`src/rtl/hazard_ctrl_pkg.sv`:
```
// core: shared hazard-controller state encoding and register constants
package core;
    typedef enum logic [1:0] {HZ_RUN, HZ_MD_BUSY, HZ_FLUSH} hz_state_t;
    localparam logic [4:0] REG_ZERO = 5'd0;
endpackage

```
`src/rtl/hazard_ctrl_sat_counter.sv`:
```
// sat_counter: up counter that sticks at all-ones instead of wrapping
module sat_counter #(
    parameter int W = 32
) (
    input  logic         clk,
    input  logic         rst,
    input  logic         inc,
    input  logic         clr,
    output logic [W-1:0] cnt
);
    always_ff @(posedge clk or negedge rst) begin
        if (!rst) cnt <= '0;
        else if (clr) cnt <= '0;
        else if (inc && cnt != '1) cnt <= cnt + 1'b1;
    end
endmodule

```
`src/rtl/hazard_ctrl.sv`:
```
// hazard_ctrl: stall/hold/flush scheduling for the IF/ID/EX front end
module hazard_ctrl
    import core::*;
#(
    parameter int FLUSH_CYCLES = 1,
    parameter int MD_TIMEOUT   = 64,
    parameter int CNT_W        = 32
) (
    input  logic             clk,
    input  logic             rst,
    input  logic             id_valid_i,
    input  logic [4:0]       id_rs1_i,
    input  logic [4:0]       id_rs2_i,
    input  logic             id_use_rs1_i,
    input  logic             id_use_rs2_i,
    input  logic             id_is_md_i,
    input  logic             ex_valid_i,
    input  logic             ex_is_load_i,
    input  logic [4:0]       ex_rd_i,
    input  logic             redirect_i,
    input  logic             md_done_i,
    output logic             if_stall_o,
    output logic             id_stall_o,
    output logic             if_flush_o,
    output logic             id_flush_o,
    output logic             ex_hold_o,
    output logic             md_timeout_o,
    output logic [CNT_W-1:0] stall_cnt_o,
    output logic [CNT_W-1:0] flush_cnt_o
);
    localparam int WD_W = $clog2(MD_TIMEOUT + 1);
    localparam logic [WD_W-1:0] WD_LAST = WD_W'(MD_TIMEOUT - 1);
    localparam logic [2:0] FC_LOAD = 3'(FLUSH_CYCLES - 1);

    hz_state_t       state;
    logic [2:0]      fcnt;
    logic [WD_W-1:0] wd;
    logic            luse, accept, md_hold, flush, stall, md_enter;

    assign luse = ex_valid_i & ex_is_load_i & (ex_rd_i != REG_ZERO) & id_valid_i &
                  ((id_use_rs1_i & (id_rs1_i == ex_rd_i)) | (id_use_rs2_i & (id_rs2_i == ex_rd_i)));
    // a mul/div in flight is the oldest instruction, so redirects seen then are dropped
    assign accept   = redirect_i & (state != HZ_MD_BUSY);
    assign md_hold  = (state == HZ_MD_BUSY) & !md_done_i;
    assign flush    = accept | (state == HZ_FLUSH);
    assign stall    = !flush & (md_hold | ((state == HZ_RUN) & luse));
    assign md_enter = (state == HZ_RUN) & !redirect_i & !luse & id_valid_i & id_is_md_i;

    assign if_stall_o = stall;
    assign id_stall_o = stall;
    assign if_flush_o = flush;
    assign id_flush_o = flush;
    assign ex_hold_o  = md_hold;

    always_ff @(posedge clk or negedge rst) begin
        if (!rst) begin
            state        <= HZ_RUN;
            fcnt         <= '0;
            wd           <= '0;
            md_timeout_o <= 1'b0;
        end else if (accept) begin
            fcnt  <= FC_LOAD;
            state <= (FLUSH_CYCLES > 1) ? HZ_FLUSH : HZ_RUN;
        end else if (state == HZ_FLUSH) begin
            fcnt <= fcnt - 3'd1;
            if (fcnt <= 3'd1) state <= HZ_RUN;
        end else if (md_enter) begin
            state <= HZ_MD_BUSY;
            wd    <= '0;
        end else if (state == HZ_MD_BUSY) begin
            if (md_done_i) state <= HZ_RUN;
            else if (wd == WD_LAST) begin
                md_timeout_o <= 1'b1;
                state        <= HZ_RUN;
            end else wd <= wd + 1'b1;
        end
    end

    sat_counter #(.W(CNT_W)) u_stall_cnt (
        .clk(clk), .rst(rst), .inc(stall), .clr(1'b0), .cnt(stall_cnt_o)
    );

    sat_counter #(.W(CNT_W)) u_flush_cnt (
        .clk(clk), .rst(rst), .inc(accept), .clr(1'b0), .cnt(flush_cnt_o)
    );
endmodule

```
`config.mk`:
```
export PLATFORM = asap7
export DESIGN_NAME = hazard_ctrl
export DESIGN_NICKNAME = d
export VERILOG_FILES = /design/src/rtl/hazard_ctrl_pkg.sv /design/src/rtl/hazard_ctrl_sat_counter.sv /design/src/rtl/hazard_ctrl.sv
export SDC_FILE = /design/constraint.sdc
export NUM_CORES = 1
export LEC_CHECK = 0
export BUFFER_PORTS_ARGS = -buffer_cell BUFx3_ASAP7_75t_R
export CAP_MARGIN = 20
export CORE_AREA = 1 1 11.2 11.4
export CORNER = WC
export CTS_CLUSTER_DIAMETER = 25
export DETAILED_ROUTE_END_ITERATION = 8
export DIE_AREA = 0 0 12.2 12.4
export PLACE_DENSITY = 0.83
export REMOVE_ABC_BUFFERS = 1
export SYNTH_ARGS = -nofsm -noshare
export SYNTH_HDL_FRONTEND = slang
export SYNTH_SLANG_ARGS = --single-unit
```
`constraint.sdc`:
```
# times in ps, capacitances in fF
create_clock -name clk -period 650 [get_ports clk]
set_clock_uncertainty 15 [all_clocks]
set_input_delay 97.5 -clock clk [delete_from_list [all_inputs] [get_ports clk]]
set_output_delay 97.5 -clock clk [all_outputs]
set_load 1 [all_outputs]
```
## After elaboration in Yosys (flattened, before gate mapping)

Index checks and enable logic that the tools add are counted.

- Multiplexer cells: 13
- Reduce and logical (&&, ||, !) cells: 15
- Add/sub/neg operators: 4
- Equality and inequality tests: 11
- Bitwise gates (word level): 21
- Magnitude comparators: 1

Operator list:

| cell | count |
|---|---|
| adder 32 x 1 -> 32 bit, second input constant | 2 |
| inequality test 32 bit, second input constant | 2 |
| 2-to-1 mux 7 bit | 4 |
| AND 1 bit | 14 |
| 2-to-1 mux 2 bit | 7 |
| equality test 5 bit | 2 |
| nonzero test 5 bit | 2 |
| adder 7 x 1 -> 7 bit, second input constant | 1 |
| equality test 7 x 6 -> 1 bit, second input constant | 1 |
| 2-to-1 mux 3 bit | 2 |
| AND reduction 6 bit | 1 |
| AND reduction 5 bit | 1 |
| zero test 1 bit | 4 |
| inequality test 2 x 1 -> 1 bit, second input constant | 2 |
| NOT 1 bit | 4 |
| nonzero test 2 bit | 2 |
| nonzero test 4 bit | 1 |
| less-or-equal comparator 3 x 1 -> 1 bit, second input constant | 1 |
| inequality test 3 x 2 -> 1 bit, second input constant | 1 |
| bitwise OR 1 bit | 3 |
| AND reduction 3 bit | 1 |
| subtractor 3 x 1 -> 3 bit, second input constant | 1 |
| equality test 2 x 1 -> 1 bit, second input constant | 1 |
| equality test 2 bit, second input constant | 1 |
| 3 further kinds | 4 |

- Input bits: 25
- Logic and storage cells: 71
- Output and inout bits: 70
- Bits in registers: 77

## Logic depth before layout (Yosys ltp)

- Depth in word-level cells: 11
- Depth in mapped cells: 8
- Depth with buffers taken out: 7

## Hierarchy

Synthesis repeated with hierarchy kept, for this count alone.

- Cells, all modules: 521
- Area, all modules: 70.640 µm²

By module, submodules not included:

| module | times used | area an instance (µm²) | sequential area each (µm²) | cells each |
|---|---|---|---|---|
| sat_counter | 2 | 30.166 | 12.131 | 223 |
| hazard_ctrl | 1 | 10.308 | 3.412 | 75 |

## Worst setup path before layout

No wires, ideal clock.

- Path kind: register to register
- Start: register u_flush_cnt.cnt[3]
- End: register u_flush_cnt.cnt[27]
- Data required time: 597.3 ps
- Slack: 33.7 ps
- Arrival time: 563.6 ps
- Cell stages (with the launch flop): 9
- Setup time: 37.7 ps
- Path through: DFFASRHQNx1 > OR5x1 > OR5x1 > OR5x1 > OAI21x1 > OR2x6 > BUFx12f > OR3x1 > XNOR2x1

- Word-level cells in the longest chain between the ends: 2
- Elaborated cells on any way between the ends: 3
- Those cells by class: add/sub: 1; eq/ne: 1; reduce/logical: 1

Ends and longest elaborated chain:

| what | RTL line | RTL |
|---|---|---|
| from (decl) | hazard_ctrl_sat_counter.sv:9 | `output logic [W-1:0] cnt` |
| from (signal assigned) | hazard_ctrl_sat_counter.sv:14 | `else if (inc && cnt != '1) cnt <= cnt + 1'b1;` |
| parallel branches: the longest is 2 deep, another holds adder 32 x 1 -> 32 bit | -- |  |

Parallel ways; which one is timed is not known.
A chain may end at the register's enable or synchronous reset.

## Final worst setup path

- Start: register u_flush_cnt.cnt[4]
- End: register u_flush_cnt.cnt[15]

Same word-level chain as after synthesis.

==> flow_summary.yaml <==
timing:
  fmax_ghz: 1.585
  rsz0062_at_grt: "false"
  worst_slew_pin_slew_ps: 235.5
  hold_viol: 0
  finalMaxSlewViolations: 0
  fin_crit_ps: 630.7
  setup_viol: 0
  worst_slack_ps: 19.28
  relSlewSlack_pct: 26.42
  period_share_pct: 97.03
cells_and_area:
  n_antenna_cell: 0
  drive_gt1_share_pct: 39.46
  num-nets-final: 575
  syn_to_final_growth_pct: 26.58
  instances_no_fill: 631
  final_common_cell: "BUFx3"
  final_cell_mix: "BUFx3, DFFASRHQNx1, TIEHIx1, INVx1, XNOR2x2"
logic_synthesis:
  ys.flop_type: "DFFASRHQNx1"
  yosysWarnings: 1
  yosysTopAreaCell: "DFFASRHQNx1"
  ys_types: 34
  synthTopCellsByArea: "DFFASRHQNx1, XNOR2x2, INVx1"
  synth_cells: 372
  synthArstFlopShare_pct: 100.0
  postSynthAreaPerCell_um2: 0.1525
  synthDominantCellAreaShare_pct: 48.79
  ys_seq_area_share_pct: 48.79
  syn_area_um2: 56.72
  ys_seq_elements: 73
min_path:
  hold_path_class: "in -> async"
critical_path:
  required_ps: 702
  rrSetupSlack_ps: 19
  critPathArrivalTime_ps: 683
  cp-end-kind: "register"
  start_kind: "register"
  worst-path-max-fanout: 8
  critPathKind: "reg -> reg"
floorplanning:
  die-height_um: 12.40
  row_count: 38
  coreArea_um2: 104.2
  dieWidth_um: 12.20
  ios: 95
  die_area_um2: 151.3
  initial_core_util_pct: 54.45
detailed_routing:
  vias_per_cell: 6.151
  wl_mm: 1.036
  drt_first_pass_iters: 4
  ant_nets: 0
  drt_iter0_markers: 113
  num_vias: 3881
  drc_errors: 0
  wl_per_cell_um: 1.642
clock_tree:
  cts.sinks: 73
  clk_latency_ps: 99
  cts_tree: "done"
  numCtsBuffers: 9
  hold_buffers: 0
  cts_setup_buffers: 0
  cts_max_level: 3
  cts_resized: 0
  clk_pin_slew_ps: 56
  cts-root-buf: "BUFx2"
  clk_path_buf_depth: 2
grt:
  grt_usage_pct: 8.852
  grt_pass1_wl_mm: 1.755
  grt_overflow: 0
  grt_max_degree: 52
  grt_pass1_vias: 3833
place:
  io_buffers: 94
  dp_hpwl_um: 817
  place_ws_ps: 29.67
  place.gp.congestion: 0.5353
  place_inst: 615
power:
  leakagePower_nw: 839.0
  powerDensity_nw_per_um2: 2990
  ir_worst_vdd_uv: 1370
  p_total_uw: 214.7
run:
  maxCapViolCount: 0
status:
  status: "completed"
-- layer usage --
metal	GRT usage, %	part of all wire [%]	vias to the layer above	wire length (um)
M5	2.629	3.8	0	39
M6	0	0	0	0
M4	4.737	12	53	128
M7	0	0	-	0
M3	17.54	49	250	508
M1	-	-	1477	-
M2	18.86	35	2101	359
-- flip-flops by register name (all words and copies together), names as in the netlist --
signal and flops:
wd 7, u_stall_cnt.cnt 32, u_flush_cnt.cnt 32, md_timeout_o 1, state 1
-- cell families after synthesis --
kind of cell	count (synthesis)	synth area share, %
AO/OA/AOI/OAI	35	6.967
flip-flops	73	48.79
buffers and inverters	82	7.301
XOR/XNOR	51	14.63
other	1	0.07712
AND/OR/NAND/NOR	130	22.24
-- path summary, 6_finish.rpt --
| path | endpoint | cells after the start | startpoint |
|---|---|---|---|
| hold / removal | u_stall_cnt.cnt[18] | 1 | rst |
| setup reg to reg | u_flush_cnt.cnt[15] | 7 | u_flush_cnt.cnt[4] |
| setup / recovery | u_flush_cnt.cnt[15] | 7 | u_flush_cnt.cnt[4] |
| min in group clk | u_flush_cnt.cnt[31] | 3 | redirect_i |
| hold reg to reg | md_timeout_o | 1 | md_timeout_o |
| max in group asynchronous | u_flush_cnt.cnt[25] | 2 | rst |
-- power by group --
group / internal [mW] / switching (mW)
Combinational: 0.0285 / 0.0238
Sequential: 0.0881 / 0.00784
Clock: 0.0298 / 0.0358
Total: 0.146 / 0.0674
-- area by class of cell --
class / instances / area [um2]
Fill cell: 521 / 32.37
Sequential cell: 73 / 27.67
Multi-Input combinational cell: 216 / 24.86
Timing Repair Buffer: 104 / 9.010
Inverter: 73 / 3.208
Tie cell: 73 / 3.193
Tap cell: 76 / 2.216
Clock buffer: 13 / 1.385
Clock inverter: 3 / 0.2479
-- cells in the mapped netlist (5+ instances only) --
| master | number |
|---|---|
| OA21x2 | 7 |
| OAI21x1 | 16 |
| OR4x2 | 7 |
| OR3x1 | 34 |
| XNOR2x1 | 8 |
| DFFASRHQNx1 | 73 |
| NAND2x1 | 8 |
| XNOR2x2 | 41 |
| OR4x1 | 20 |
| OR5x1 | 6 |
| NOR2x1 | 8 |
| BUFx2 | 6 |
| AOI21x1 | 5 |
| AND2x2 | 18 |
| INVx1 | 72 |
| OR2x2 | 12 |
-- stage by stage --
| step | util [%] | setup TNS, ps | hold slack, ps | area, um2 |
|---|---|---|---|---|
| finish | 68.93 | 0 | 13.91 | 71.79 |
| global route | 68.93 | 0 | 6.140 | 71.79 |
| CTS | 68.93 | 0 | 16.58 | 71.79 |
| detailed placement | 67.36 | 0 | 67.69 | 70.16 |
| global placement | 67.36 | 0 | 66.05 | 70.16 |
| floorplan | - | -1023 | 54.25 | 58.93 |
-- critical path, stage by stage (launching register included) --
cell         delay, ps
DFFASRHQNx1        109
OR5x1               88
OR5x1               88
OR5x1               93
OAI21x1             62
OR2x2               71
OR3x2               41
XNOR2x1             32
(Power assumes the default switching activity.)
